### config.mk
export PLATFORM = ihp-sg13g2
export DESIGN_NAME = vga_timing_gen
export DESIGN_NICKNAME = d
export VERILOG_FILES = /design/src/rtl/vga_pkg.sv /design/src/rtl/vga_axis_counter.sv /design/src/rtl/vga_timing_gen.sv
export SDC_FILE = /design/constraint.sdc
export NUM_CORES = 1
export LEC_CHECK = 0
export ABC_AREA = 1
export BUFFER_PORTS_ARGS = -buffer_cell sg13g2_buf_2
export CAP_MARGIN = 0
export CORE_MARGIN = 22
export CORE_UTILIZATION = 52
export DETAILED_ROUTE_END_ITERATION = 10
export HOLD_SLACK_MARGIN = 0.02
export PLACE_DENSITY_LB_ADDON = 0.1
export SLEW_MARGIN = 20
export SYNTH_ARGS = -nofsm -noshare
export SYNTH_HDL_FRONTEND = slang
export SYNTH_SLANG_ARGS = --single-unit
### constraint.sdc
create_clock -name clk -period 1.3 [get_ports clk]
set_input_delay 0.13 -clock clk [delete_from_list [all_inputs] [get_ports clk]]
set_output_delay 0.13 -clock clk [all_outputs]
set_load 0.02 [all_outputs]
### src/rtl/vga_pkg.sv
// Shared raster widths, default mode timings and the registered output bundle
// used by the VGA timing generator and its axis counters.
package vga_pkg;

    localparam int COORD_W    = 10;
    localparam int CNT_W      = 11;
    localparam int TOT_W      = CNT_W + 1;
    localparam int DIV_W      = 4;
    localparam int MAX_TOTAL  = 2048;
    localparam int MAX_ACTIVE = 1024;
    localparam int MAX_DIV    = 16;

    // 1024x768@60, pixel clock taken straight from the 64 MHz system clock
    localparam int XGA_H_ACTIVE = 1024;
    localparam int XGA_H_FP     = 24;
    localparam int XGA_H_SYNC   = 136;
    localparam int XGA_H_BP     = 160;
    localparam int XGA_V_ACTIVE = 768;
    localparam int XGA_V_FP     = 3;
    localparam int XGA_V_SYNC   = 6;
    localparam int XGA_V_BP     = 29;

    // 640x480@60, nominal 25.175 MHz pixel clock
    localparam int VGA_H_ACTIVE = 640;
    localparam int VGA_H_FP     = 16;
    localparam int VGA_H_SYNC   = 96;
    localparam int VGA_H_BP     = 48;
    localparam int VGA_V_ACTIVE = 480;
    localparam int VGA_V_FP     = 10;
    localparam int VGA_V_SYNC   = 2;
    localparam int VGA_V_BP     = 33;

    typedef struct packed {
        logic               visible;
        logic               hs;
        logic               vs;
        logic               line_start;
        logic               frame_start;
        logic [COORD_W-1:0] pix_x;
        logic [COORD_W-1:0] pix_y;
    } raster_out_t;

    function automatic logic apply_polarity(input logic level, input logic active_high);
        return active_high ? level : ~level;
    endfunction

endpackage

### src/rtl/vga_axis_counter.sv
// One raster axis: a wrapping position counter plus decode of the active
// region and the sync window, all from the current (pre-increment) count.
module vga_axis_counter
    import vga_pkg::*;
(
    input  logic             clk_i,
    input  logic             rst_i,
    input  logic             en_i,
    input  logic [TOT_W-1:0] total_i,
    input  logic [TOT_W-1:0] active_i,
    input  logic [TOT_W-1:0] sync_start_i,
    input  logic [TOT_W-1:0] sync_end_i,
    output logic [CNT_W-1:0] cnt_o,
    output logic             wrap_o,
    output logic             in_active_o,
    output logic             in_sync_o
);

    logic [CNT_W-1:0] cnt_q;
    logic [CNT_W-1:0] cnt_d;
    logic [TOT_W-1:0] cnt_ext;
    logic             at_last;

    assign cnt_ext = {1'b0, cnt_q};
    assign at_last = (cnt_ext == (total_i - TOT_W'(1)));

    assign cnt_o       = cnt_q;
    assign wrap_o      = en_i && at_last;
    assign in_active_o = (cnt_ext < active_i);
    assign in_sync_o   = (cnt_ext >= sync_start_i) && (cnt_ext < sync_end_i);

    always_comb begin
        cnt_d = cnt_q;
        if (en_i) begin
            cnt_d = at_last ? '0 : cnt_q + CNT_W'(1);
        end
    end

    always_ff @(posedge clk_i or posedge rst_i) begin
        if (rst_i) begin
            cnt_q <= '0;
        end else begin
            cnt_q <= cnt_d;
        end
    end

endmodule

### src/rtl/vga_timing_gen.sv
// Free-running raster timing generator: prescaled pixel tick, horizontal and
// vertical axis counters, and one registered, mutually aligned output set.
module vga_timing_gen
    import vga_pkg::*;
#(
    parameter int H_ACTIVE = XGA_H_ACTIVE,
    parameter int H_FP     = XGA_H_FP,
    parameter int H_SYNC   = XGA_H_SYNC,
    parameter int H_BP     = XGA_H_BP,
    parameter int V_ACTIVE = XGA_V_ACTIVE,
    parameter int V_FP     = XGA_V_FP,
    parameter int V_SYNC   = XGA_V_SYNC,
    parameter int V_BP     = XGA_V_BP,
    parameter int CLK_DIV  = 1
) (
    input  logic               clk,
    input  logic               reset,
    input  logic               polarity,
    output logic               hsync,
    output logic               vsync,
    output logic               visible,
    output logic [COORD_W-1:0] pix_x,
    output logic [COORD_W-1:0] pix_y,
    output logic               line_start,
    output logic               frame_start,
    output logic [7:0]         frame_cnt
);

    localparam int H_TOTAL = H_ACTIVE + H_FP + H_SYNC + H_BP;
    localparam int V_TOTAL = V_ACTIVE + V_FP + V_SYNC + V_BP;

    if (H_TOTAL > MAX_TOTAL || V_TOTAL > MAX_TOTAL ||
        H_ACTIVE > MAX_ACTIVE || V_ACTIVE > MAX_ACTIVE ||
        CLK_DIV < 1 || CLK_DIV > MAX_DIV) begin : g_bad_timing
        $error("vga_timing_gen: timing parameters out of range");
    end

    localparam logic [DIV_W-1:0] DIV_LAST = DIV_W'(CLK_DIV - 1);

    logic [DIV_W-1:0] div_cnt_q;
    logic [DIV_W-1:0] div_cnt_d;
    logic             tick;

    logic [CNT_W-1:0] h_cnt;
    logic [CNT_W-1:0] v_cnt;
    logic             h_wrap;
    logic             v_wrap_unused;
    logic             h_act;
    logic             v_act;
    logic             h_sync_win;
    logic             v_sync_win;

    raster_out_t      out_q;
    raster_out_t      out_d;
    logic [7:0]       frame_cnt_q;
    logic [7:0]       frame_cnt_d;
    logic             started_q;
    logic             started_d;
    logic             frame_top;

    assign tick      = (div_cnt_q == DIV_LAST);
    assign div_cnt_d = tick ? '0 : div_cnt_q + DIV_W'(1);

    vga_axis_counter u_h_axis (
        .clk_i        (clk),
        .rst_i        (reset),
        .en_i         (tick),
        .total_i      (TOT_W'(H_TOTAL)),
        .active_i     (TOT_W'(H_ACTIVE)),
        .sync_start_i (TOT_W'(H_ACTIVE + H_FP)),
        .sync_end_i   (TOT_W'(H_ACTIVE + H_FP + H_SYNC)),
        .cnt_o        (h_cnt),
        .wrap_o       (h_wrap),
        .in_active_o  (h_act),
        .in_sync_o    (h_sync_win)
    );

    // The vertical axis only advances on the tick that wraps the horizontal one.
    vga_axis_counter u_v_axis (
        .clk_i        (clk),
        .rst_i        (reset),
        .en_i         (h_wrap),
        .total_i      (TOT_W'(V_TOTAL)),
        .active_i     (TOT_W'(V_ACTIVE)),
        .sync_start_i (TOT_W'(V_ACTIVE + V_FP)),
        .sync_end_i   (TOT_W'(V_ACTIVE + V_FP + V_SYNC)),
        .cnt_o        (v_cnt),
        .wrap_o       (v_wrap_unused),
        .in_active_o  (v_act),
        .in_sync_o    (v_sync_win)
    );

    assign frame_top = (h_cnt == '0) && (v_cnt == '0);

    // Start pulses drop on every non-tick edge so they stay one clk wide.
    always_comb begin
        out_d             = out_q;
        out_d.line_start  = 1'b0;
        out_d.frame_start = 1'b0;
        frame_cnt_d       = frame_cnt_q;
        started_d         = started_q;
        if (tick) begin
            out_d.visible     = h_act && v_act;
            out_d.hs          = h_sync_win;
            out_d.vs          = v_sync_win;
            out_d.line_start  = (h_cnt == '0);
            out_d.frame_start = frame_top;
            out_d.pix_x       = h_act ? h_cnt[COORD_W-1:0] : '0;
            out_d.pix_y       = v_act ? v_cnt[COORD_W-1:0] : '0;
            if (frame_top) begin
                started_d = 1'b1;
                if (started_q) begin
                    frame_cnt_d = frame_cnt_q + 8'd1;
                end
            end
        end
    end

    always_ff @(posedge clk or posedge reset) begin
        if (reset) begin
            div_cnt_q   <= '0;
            out_q       <= '0;
            frame_cnt_q <= '0;
            started_q   <= 1'b0;
        end else begin
            div_cnt_q   <= div_cnt_d;
            out_q       <= out_d;
            frame_cnt_q <= frame_cnt_d;
            started_q   <= started_d;
        end
    end

    assign hsync       = apply_polarity(out_q.hs, polarity);
    assign vsync       = apply_polarity(out_q.vs, polarity);
    assign visible     = out_q.visible;
    assign pix_x       = out_q.pix_x;
    assign pix_y       = out_q.pix_y;
    assign line_start  = out_q.line_start;
    assign frame_start = out_q.frame_start;
    assign frame_cnt   = frame_cnt_q;

endmodule
Word-level counts from Yosys, hierarchy flattened
Index checks and enable logic that the tools add are counted.
{ "op_classes": {"addsub": 4, "n_lt_le_gt_ge": 6, "eq_ne": 2, "muxes": 8, "bitwise_logic": 2, "n_reduce_logical": 10} }
{ "ops": {"columns": ["operator", "count"], "rows": [
  ["11-bit by 1-bit adder with 11-bit output (second input constant)", 2],
  ["11-bit logical NOT", 2],
  ["11-bit by 10-bit < comparator with 1-bit output (second input constant)", 2],
  ["11-bit < comparator (second input constant)", 2],
  ["11-bit two-way mux", 2],
  ["22-bit two-way mux", 1],
  ["10-bit two-way mux", 2],
  ["11-bit by 10-bit == test with 1-bit output (second input constant)", 1],
  ["11-bit == test (second input constant)", 1],
  ["11-bit by 10-bit greater-or-equal comparator with 1-bit output (second input constant)", 1],
  ["11-bit greater-or-equal comparator (second input constant)", 1],
  ["8-bit by 1-bit adder with 8-bit output (second input constant)", 1],
  ["1-bit logical AND", 5],
  ["4-bit by 1-bit adder with 4-bit output (second input constant)", 1],
  ["4-bit logical NOT", 1],
  ["4-bit two-way mux", 1],
  ["3-bit AND reduction", 1],
  ["1-bit two-way mux", 2],
  ["1-bit NOT", 2],
  ["2-bit AND reduction", 1]
]} }
{ "totals": {"ff_bits": 60, "inputBits": 3, "out_inout_bits": 33, "elab_cells": 44} }

Longest topological paths before layout
Gate-level depths: netlist of the first run.
{ "logic_depth": {"word_depth": 3, "mapped_depth": 9, "ltp_nobuf": 9} }

Modules after synthesis
Synthesis of the first run repeated with hierarchy kept, for this count alone.
{ "unflattened": {"hier_cells": 652, "area_unflattened_um2": 7996.7} }
{ "modules_own_cells": {"columns": ["mod", "instances", "cells_each", "area_per_inst_um2", "seq_area_each_um2"], "rows": [
  ["vga_axis_counter", 2, 223, 2367.2, 538.9],
  ["vga_timing_gen", 1, 206, 3262.3, 1861.6]
]} }

Worst setup path after synthesis of the first run
OpenSTA, ideal clock, no wires.
{ "synth_path": {"kind": "register -> register", "startpoint": "register frame_cnt_q[0] (netlist: frame_cnt[0])", "endpoint": "register frame_cnt_q[7] (netlist: frame_cnt[7])", "setup_ns": 0.119, "t_arrival_ns": 0.922, "required_time_ns": 1.181, "setup_slack_ns": 0.259, "path_stages_with_launch": 10, "n_path_buf": 0, "cell_sequence": "dfrbpq_1 > nand2_1 > nor2b_1 > nand3_1 > nor2b_1 > nand2_1 > nand2_1 > nand2_1 > nand2_1 > nand2_1"} }
{ "synth_via": {"elab_chain_len": 1} }
{ "synth_rtl": {"columns": ["item", "line_no", "source"], "rows": [
  ["from (decl)", "vga_timing_gen.sv:55", "logic [7:0] frame_cnt_q;"],
  ["from (signal assigned)", "vga_timing_gen.sv:128", "frame_cnt_q <= frame_cnt_d;"],
  ["8-bit by 1-bit adder with 8-bit output", "vga_timing_gen.sv:113", "frame_cnt_d = frame_cnt_q + 8'd1;"]
]} }
No other way between the ends.
A chain may end at the register's enable or synchronous reset.

Worst setup path in the final report of the first run
{ "layout_path": {"startpoint": "register div_cnt_q[0]", "endpoint": "register frame_cnt_q[0] (netlist: frame_cnt[0])"} }
{ "layout_via": {"elab_chain_len": 2} }
{ "layout_rtl": {"columns": ["item", "line_no", "source"], "rows": [
  ["from (decl)", "vga_timing_gen.sv:40", "logic [DIV_W-1:0] div_cnt_q;"],
  ["from (signal assigned)", "vga_timing_gen.sv:126", "div_cnt_q <= div_cnt_d;"],
  ["4-bit logical NOT", "vga_timing_gen.sv:61", "assign tick = (div_cnt_q == DIV_LAST);"],
  ["3-bit AND reduction (no line)", null, null]
]} }
No other way between the ends.

==> results of run 1 <==
layout make-up:
class | instances | area, um^2
inverter | 34 | 203.2
timing repair buffer | 62 | 533.4
clock inverter | 4 | 21.77
multi-input combinational | 216 | 2018
fill | 560 | 3894
clock buffer | 17 | 391.9
sequential | 60 | 2939
where the power goes:
| part | internal [mW] | switching (mW) | total (mW) |
|---|---|---|---|
| clock | 0.933 | 0.506 | 1.44 |
| sequential | 2.47 | 0 | 2.47 |
| combinational | 0.00947 | 0.0291 | 0.0386 |
| total | 3.41 | 0.535 | 3.95 |
flip-flops by register name (all words and copies together), names as in the netlist, 2 cells and up:
register,count
u_h_axis.cnt_o,11
u_v_axis.cnt_o,11
pix_x,10
pix_y,10
frame_cnt,8
div_cnt_q,4
out_q,2
cells in the final DEF (no fill, tap or decap):
cell type  netlist  routed
nor3_2           2       2
xnor2_1         19      19
nor2_1          15      15
nor4_2           1       1
inv_4            2       2
nor2_2           6       6
nand2_2          6       6
nand2b_1         2       2
o21ai_1         21      21
nand3_1         23      23
buf_1           24      24
nor2b_1          6       6
xor2_1           3       3
nand4_1          6       6
dfrbpq_1        60      60
buf_8            1      17
a21oi_1          8       8
buf_4            2       1
inv_2            3       4
inv_1           29      32
nor4_1           1       1
buf_2            0      37
nor3_1          17      17
nand2_1         71      71
a21o_1           9       9
per-stage QoR:
stage / cells / hold slack (ps)
after CTS: 390 / 45.85
after detailed placement: 369 / 280.3
after global placement: 369 / 273.6
after global routing: 393 / 40.51
after floorplan: 338 / 256.7
final: 393 / 54.22
per-layer routing:
layer	vias to the layer above	part of all wire [%]	global-route usage, %
Metal3	34	46	9.575
Metal2	1070	53	14.81
Metal4	0	1.5	0
Metal1	1225	-	-
Metal5	-	0	0
cell families after synthesis:
logic type,count (synthesis),synth area share (%)
AOI/OAI and AO/OA,38,6.950
buffers and inverters,62,8.720
and+or+nand+nor,156,24.32
DFF,60,54.13
xor gates and xnor gates,22,5.880
how the worst max path moves through the flow:
| stage | from | end | slack [ps] | depth (start not counted) |
|---|---|---|---|---|
| 2_1_floorplan | frame_cnt[0] | frame_cnt[7] | 260 | 9 |
| 3_3_place_gp | div_cnt_q[0] | u_v_axis.cnt_o[4] | 120 | 7 |
| 3_5_place_dp | div_cnt_q[0] | u_v_axis.cnt_o[7] | 90 | 7 |
| 4_1_cts | div_cnt_q[0] | u_v_axis.cnt_o[7] | 50 | 7 |
| 5_1_grt | div_cnt_q[0] | frame_cnt[5] | -0.4 | 8 |
| 6_report | div_cnt_q[0] | frame_cnt[0] | 130 | 8 |
==> results.tsv, run 1 <==
stage	metric	value	unit
setup_path	rrSetupSlack	130	ps
power	vdd_drop_max	11.04	mV
yosys	syn_area	5430	um^2
outcome	violations	fanout limit	
floorplan	dieArea	21370	um^2
timing	tns	0	ps
cts	clock_path_buffers	2	
run	cap_violations	0	
setup_path	worstPathMaxFanout	8	
route	routed_wl	8856	um
yosys	synth_most_common_cell	nand2_1	
grt	grt_max_degree	17	
yosys	synthCells	338	
grt	grt_pass1_vias	2366	
timing	finalHoldViolCount	0	
final_layout	area_growth	12.46	%
floorplan	coreArea	10000	um^2
route	wl_metal3	4065	um
route	route.detailed.drc	0	
setup_path	critPathBufInv	1	
floorplan	tap_cells	0	
yosys	avgSynthCellArea	16.07	um^2
yosys	yosysWarnings	1	
yosys	ys.flop_type	dfrbpq_1	
timing	timing.final.ws_setup	130.4	ps
route	ant_nets	0	
cts	cts_tree	built	
place	gp_congestion	0.4959	
power	powerDensity	646.0	nW/um^2
route	metal4_length	136	um
route	first_pass_iters	4	
cts	cts-root-buf	buf_4	
timing	final.min_clock_period	1170	ps
final_layout	final_area	6107	um^2
place	dp_slack	86.40	ps
setup_path	reg2reg_to	frame_cnt[0]	
cts	clk_latency	330	ps
timing	skew	4.417	ps
timing	drv_fanout	1	
cts	cts_hold_buf	0	
floorplan	io_pins	36	
cts	postCtsSetupBuffers	0	
timing	post-route-period-util	89.97	%
timing	tightest_slew	270.1	ps
floorplan	die_w	146.2	um
yosys	ys_seq_area_share	54.13	%
route	wl_per_cell	22.53	um
timing	setup_violations	0	
floorplan	row_count	26	
final_layout	final_util	61.07	%
cts	cts_htree_levels	4	
setup_path	criticalPathCategory	register to register	
power	power.total	3.945	mW
setup_path	max_stage_delay	250	ps
floorplan	start_util	54.30	%
setup_path	start_kind	register	
grt	track_usage	5.944	%
final_layout	drive_above_1_share	19.34	%
yosys	synth.largest_area_cell	dfrbpq_1	
timing	timing.fmax	855.0	MHz
setup_path	endpoint_kind	register	
route	wl_metal2	4655	um
setup_path	crit_family	simple AND/OR/NAND/NOR gates	
timing	slew_headroom	89.23	%
floorplan	die_height	146.2	um
grt	grt_pass1_wl	14210	um
yosys	synth_cell_types	25	
grt	gr-total-overflow	0	
setup_path	worstPathRequired	1510	ps
timing	slew_viol_final	0	
grt	antenna_found_initial	0	
cts	cts_resized	0	
route	first_iter_violations	188	
place	portBuffers	35	
final_layout	diodes	0	
place	placed_area	5672	um^2
setup_path	worstPathCellList	nor2_2, nand2_2, buf_1, nor2_2, nand2_2, nor3_2, nand2b_1, nand2_1	
setup_path	rr_worst_depth	8	
outcome	outcome	finished, violations left	
power	leakagePower	267.8	nW
cts	cts_made_buffers	17	
yosys	synth-seq-cells	60	
setup_path	r2r_start	div_cnt_q[0]	
place	post-dp-hpwl	6830	um
route	via_per_inst	5.926	
setup_path	arrival	1380	ps
min_path	holdCritPathClass	input pin to asynchronous set/reset pin	
yosys	netlist_top_cells_count	nand2_1, dfrbpq_1, inv_1, buf_1, nand3_1	
yosys	yosysTopAreaCellShare	54.13	%
route	vias	2329	
final_layout	fin_nets	394	
cts	cts.sink_count	60	
yosys	syn-num-nets	341	
cts	clkTransAtPathRegs	30	ps
yosys	synth.area.top_cells	dfrbpq_1, nand2_1, xnor2_1	
setup_path	critical-path-slowest-cell	nor3_2	
Note: power is estimated with default switching activity, not from simulation.
==> run 2, diff against run 1 <==
--- a/config.mk
+++ b/config.mk
@@ -9,8 +9,9 @@
 export BUFFER_PORTS_ARGS = -buffer_cell sg13g2_buf_2
 export CAP_MARGIN = 0
 export CORE_MARGIN = 22
-export CORE_UTILIZATION = 52
+export CORE_UTILIZATION = 40
 export DETAILED_ROUTE_END_ITERATION = 10
+export GPL_ROUTABILITY_DRIVEN = 0
 export HOLD_SLACK_MARGIN = 0.02
 export PLACE_DENSITY_LB_ADDON = 0.1
 export SLEW_MARGIN = 20
==> results.tsv, run 2 (synthesis results as in run 1) <==
stage	metric	value	unit
timing	drv_fanout	1	
timing	rsz0062_at_grt	false	
timing	final.min_clock_period	1117	ps
place	post-dp-hpwl	6884	um
power	vdd_drop_max	6.010	mV
cts	cts_tree	built	
floorplan	dieArea	25770	um^2
cts	cts.sink_count	60	
final_layout	n_fill_cell	798	
min_path	holdCritPathClass	register to register	
cts	clk_latency	330	ps
setup_path	max_stage_delay	220	ps
setup_path	worstPathRequired	1520	ps
grt	grt_pass1_wl	14930	um
run	cap_violations	0	
timing	tightest_slew	235.9	ps
timing	post-route-period-util	85.93	%
grt	antenna_found_initial	0	
grt	gr-total-overflow	0	
grt	grt_pass1_vias	2479	
route	first_pass_iters	4	
grt	grt_max_degree	17	
floorplan	die_w	160.5	um
final_layout	layout_common_cells	nand2_1, dfrbpq_1, buf_2	
final_layout	layout.cells.most_common	nand2_1	
timing	slew_viol_final	0	
setup_path	start_kind	register	
timing	slew_headroom	90.59	%
route	via_per_inst	5.756	
setup_path	worstPathMaxFanout	5	
floorplan	row_count	30	
setup_path	critical_path.most_common_cell	nand2_1	
setup_path	crit_family	simple AND/OR/NAND/NOR gates	
power	powerDensity	643.0	nW/um^2
timing	tns	0	ps
outcome	violations	fanout limit	
cts	cts_made_buffers	17	
timing	skew	4.340	ps
setup_path	arrival	1340	ps
setup_path	critPathBufInv	0	
place	portBuffers	35	
timing	setup_violations	0	
route	ant_nets	0	
route	routed_wl	9091	um
floorplan	tap_cells	0	
floorplan	start_util	41.23	%
final_layout	fin_nets	398	
route	vias	2285	
floorplan	die_height	160.5	um
timing	timing.fmax	895.2	MHz
final_layout	drive_above_1_share	19.65	%
setup_path	criticalPathCategory	register to register	
cts	clkTransAtPathRegs	30	ps
place	dp_slack	119.9	ps
grt	track_usage	5.189	%
setup_path	endpoint_kind	register	
floorplan	coreArea	13170	um^2
power	leakagePower	467.4	nW
outcome	outcome	finished, violations left	
route	route.detailed.drc	0	
cts	clock_path_buffers	2	
timing	timing.final.ws_setup	182.9	ps
setup_path	critical-path-slowest-cell	dfrbpq_1	
cts	cts_htree_levels	4	
setup_path	worstPathCellList	nand2_1, nor2b_1, nand3_1, nor2b_1, nand2_1, nand2_1, nand2_1, nand2_1, nand2_1	
timing	finalHoldViolCount	0	
cts	cts-root-buf	buf_4	
final_layout	diodes	0	
final_layout	area_growth	13.70	%
route	first_iter_violations	102	
floorplan	io_pins	36	
route	wl_per_cell	22.90	um
-- run 2: cell types whose count changed in the layout (fill, tap and decap cells not counted) --
cell	change
buf_4	+2
buf_8	+1
dlygate4sd3_1	+1
buf_1	+1
buf_2	-1
-- run 2: routing by layer --
layer | vias up | wire length [um] | GRT usage (%)
Metal5 | - | 0 | 0
Metal4 | 0 | 61 | 0
Metal3 | 17 | 4124 | 8.490
Metal2 | 1033 | 4905 | 12.74
Metal1 | 1235 | - | -
-- run 2: timing repair --
item	in CTS	in global routing
setup buffers	0	1
endpoints found under the setup margin	0	2
resized for setup	0	1
hold endpoints to repair	0	1
hold buffers	0	1
-- run 2: stage by stage --
step | total power [mW] | hold slack, ps | cell area [um^2] | util [%] | instances
2_1_floorplan | 2.511 | 256.7 | 5432 | - | 338
3_3_place_gp | 2.533 | 275.6 | 5719 | 43.42 | 374
3_5_place_dp | 2.533 | 281.1 | 5719 | 43.42 | 374
4_1_cts | 4.005 | 34.40 | 6133 | 46.56 | 395
5_1_grt | 4.079 | 305.6 | 6174 | 46.87 | 397
6_report | 3.970 | 285.3 | 6174 | 46.87 | 397
-- run 2: final cells by class --
cell class / instances / area (um^2) / area share, %
Clock buffer: 17 / 391.9 / 6.347
Multi-Input combinational cell: 216 / 2018 / 32.68
Sequential cell: 60 / 2939 / 47.61
Inverter: 34 / 203.2 / 3.291
Clock inverter: 4 / 21.77 / 0.3526
Timing Repair Buffer: 66 / 600.6 / 9.727
-- run 2: power breakdown --
part           internal, mW  switching (mW)  total (mW)
Sequential             2.47               0        2.47
Combinational        0.0133          0.0297      0.0430
Clock                 0.935           0.526        1.46
Total                  3.41           0.556        3.97
-- run 2: final timing paths --
path                               from           end  slack, ps  cells after the start
hold reg to reg                pix_x[2]      pix_x[2]        290                      2
max in group asynchronous         reset      pix_y[9]        510                      5
hold / removal                 pix_x[2]      pix_x[2]        290                      2
setup / recovery           frame_cnt[0]  frame_cnt[7]        180                      9
setup reg to reg           frame_cnt[0]  frame_cnt[7]        180                      9
min in group asynchronous         reset      pix_y[1]        420                      3
-- run 2: worst register-to-register path, stage delays in order, from the launching register on --
cell,delay (ps)
dfrbpq_1,220
nand2_1,90
nor2b_1,130
nand3_1,140
nor2b_1,170
nand2_1,90
nand2_1,40
nand2_1,50
nand2_1,40
nand2_1,40
==> run 3, diff against run 2 <==
--- a/config.mk
+++ b/config.mk
@@ -10,6 +10,7 @@
 export CAP_MARGIN = 0
 export CORE_MARGIN = 22
 export CORE_UTILIZATION = 40
+export CTS_BUF_LIST = sg13g2_buf_4
 export DETAILED_ROUTE_END_ITERATION = 10
 export GPL_ROUTABILITY_DRIVEN = 0
 export HOLD_SLACK_MARGIN = 0.02
@@ -17,4 +18,5 @@
 export SLEW_MARGIN = 20
 export SYNTH_ARGS = -nofsm -noshare
 export SYNTH_HDL_FRONTEND = slang
+export SYNTH_HIERARCHICAL = 1
 export SYNTH_SLANG_ARGS = --single-unit
==> results.tsv, run 3 <==
stage	metric	value	unit
floorplan	tap_cells	0	
route	metal4_length	488	um
route	wl_metal2	9376	um
route	first_iter_violations	193	
grt	gr-total-overflow	0	
timing	timing.fmax	540.1	MHz
setup_path	arrival	2030	ps
grt	grt_pass1_vias	4218	
min_path	holdCritPathClass	input pin to asynchronous set/reset pin	
place	post-dp-hpwl	12620	um
power	powerDensity	473.0	nW/um^2
final_layout	layout.cells.most_common	tielo	
final_layout	final_area	10660	um^2
route	vias	4341	
place	portBuffers	35	
final_layout	fin_cells	961	
timing	tns	-4165	ps
final_layout	fin_nets	951	
outcome	violations	fanout limit, setup timing	
final_layout	n_fill_cell	1207	
grt	antenna_found_initial	0	
route	wl_metal3	6000	um
power	power.total	5.044	mW
cts	clock_path_buffers	2	
timing	drv_fanout	1	
cts	cts_made_buffers	17	
final_layout	area_growth	34.02	%
route	first_pass_iters	4	
timing	final.min_clock_period	1852	ps
setup_path	critical-path-slowest-cell	dfrbpq_2	
yosys	yosysWarnings	5	
floorplan	row_count	37	
floorplan	io_pins	36	
timing	tightest_slew	264.8	ps
timing	post-route-period-util	142.4	%
yosys	avgSynthCellArea	12.30	um^2
cts	clkTransAtPathRegs	40	ps
final_layout	drive_above_1_share	14.15	%
setup_path	crit_family	simple AND/OR/NAND/NOR gates	
yosys	synthCells	647	
timing	slew_headroom	89.44	%
route	wl_per_cell	16.51	um
grt	track_usage	6.404	%
floorplan	dieArea	34240	um^2
cts	clk_latency	290	ps
floorplan	start_util	40.45	%
run	cap_violations	0	
route	via_per_inst	4.517	
final_layout	layout_common_cells	tielo, inv_1, nand2_1	
setup_path	endpoint_kind	register	
cts	cts.sink_count	60	
cts	cts-root-buf	buf_4	
grt	grt_max_degree	17	
timing	setup_violations	15	
setup_path	start_kind	register	
power	leakagePower	592.8	nW
setup_path	critical_path.most_common_cell	nor2_2	
floorplan	die_height	185.0	um
grt	grt_pass1_wl	25390	um
route	routed_wl	15870	um
outcome	outcome	finished, violations left	
route	ant_nets	0	
cts	cts_tree	built	
setup_path	worstPathRequired	1470	ps
place	placed_cells	922	
final_layout	final_util	54.21	%
setup_path	worstPathMaxFanout	2	
timing	finalHoldViolCount	0	
setup_path	worstPathCellList	xnor2_1, a21oi_1, nor2_2, nand2_2, nor2_2, nand2_2, nor2_2, nand2_2, nor2_2, o21ai_1, nor3_2, nand3_1, nand3b_1, nor2_2, nand2_2, nor2_2, nand2_2, nor2_2, nand2_2, xnor2_1, nor2b_1	
timing	timing.final.ws_setup	-551.5	ps
floorplan	coreArea	19670	um^2
yosys	syn_area	7956	um^2
setup_path	critPathBufInv	0	
cts	cts_htree_levels	4	
timing	rsz0062_at_grt	true	
power	vdd_drop_max	5.994	mV
place	placed_area	10110	um^2
setup_path	criticalPathCategory	register to register	
timing	slew_viol_final	0	
timing	skew	11.56	ps
floorplan	die_w	185.0	um
route	route.detailed.drc	0	
cts	cts_hold_buf	0	
final_layout	diodes	0	
setup_path	max_stage_delay	190	ps
==> run 3: per-stage QoR <==
stage	setup slack, ps	hold slack, ps
floorplan	-713.1	245.5
global placement	-661.3	287.8
detailed placement	-693.8	291.3
CTS	-608.8	111.7
global route	-749.7	96.03
finish	-551.5	120.7
==> run 3: area by class of cell <==
class	count	area, um^2	share of cell area, %
flip-flops and latches	60	2956	27.72
clock inverters	15	81.65	0.7657
inverters	107	589.7	5.530
tie cells	192	1393	13.07
clock buffers	17	246.8	2.314
multi-input cells	449	4338	40.68
repair buffers	121	1058	9.920
==> run 3: worst paths after layout <==
kind,from,endpoint,slack (ps),depth (start not counted)
max reg2reg,u_h_axis/cnt_o[1],u_v_axis/cnt_o[10],-550,21
max in group asynchronous,reset,div_cnt_q[0],710,3
min reg2reg,pix_y[5],pix_y[5],300,2
max,u_h_axis/cnt_o[1],u_v_axis/cnt_o[10],-550,21
min in group clk,pix_y[5],pix_y[5],300,2
min,reset,u_v_axis/cnt_o[2],120,2
==> run 3: where the power goes <==
group          internal, mW  switching, mW  total (mW)
Clock                 0.510          0.502        1.01
Combinational         0.490          0.725        1.21
Sequential             2.75         0.0666        2.82
==> run 3: worst reg2reg max path, delay by kind of cell, from the launching register on <==
kind,cells,stage delay [ps]
AND/OR/NAND/NOR,17,1260
flip-flops,1,190
XOR/XNOR,2,160
AO/OA/AOI/OAI,2,150
==> run 3: routing by layer <==
layer | share of wire (%) | GRT usage, %
Metal5 | 0 | 0
Metal4 | 3.1 | 0
Metal3 | 38 | 9.113
Metal2 | 59 | 17.51
==> run 3: what timing repair did <==
item,in CTS,in global routing
setup buffers,36,10
pin swaps,11,14
resized for setup,14,41
setup endpoints to repair,33,48
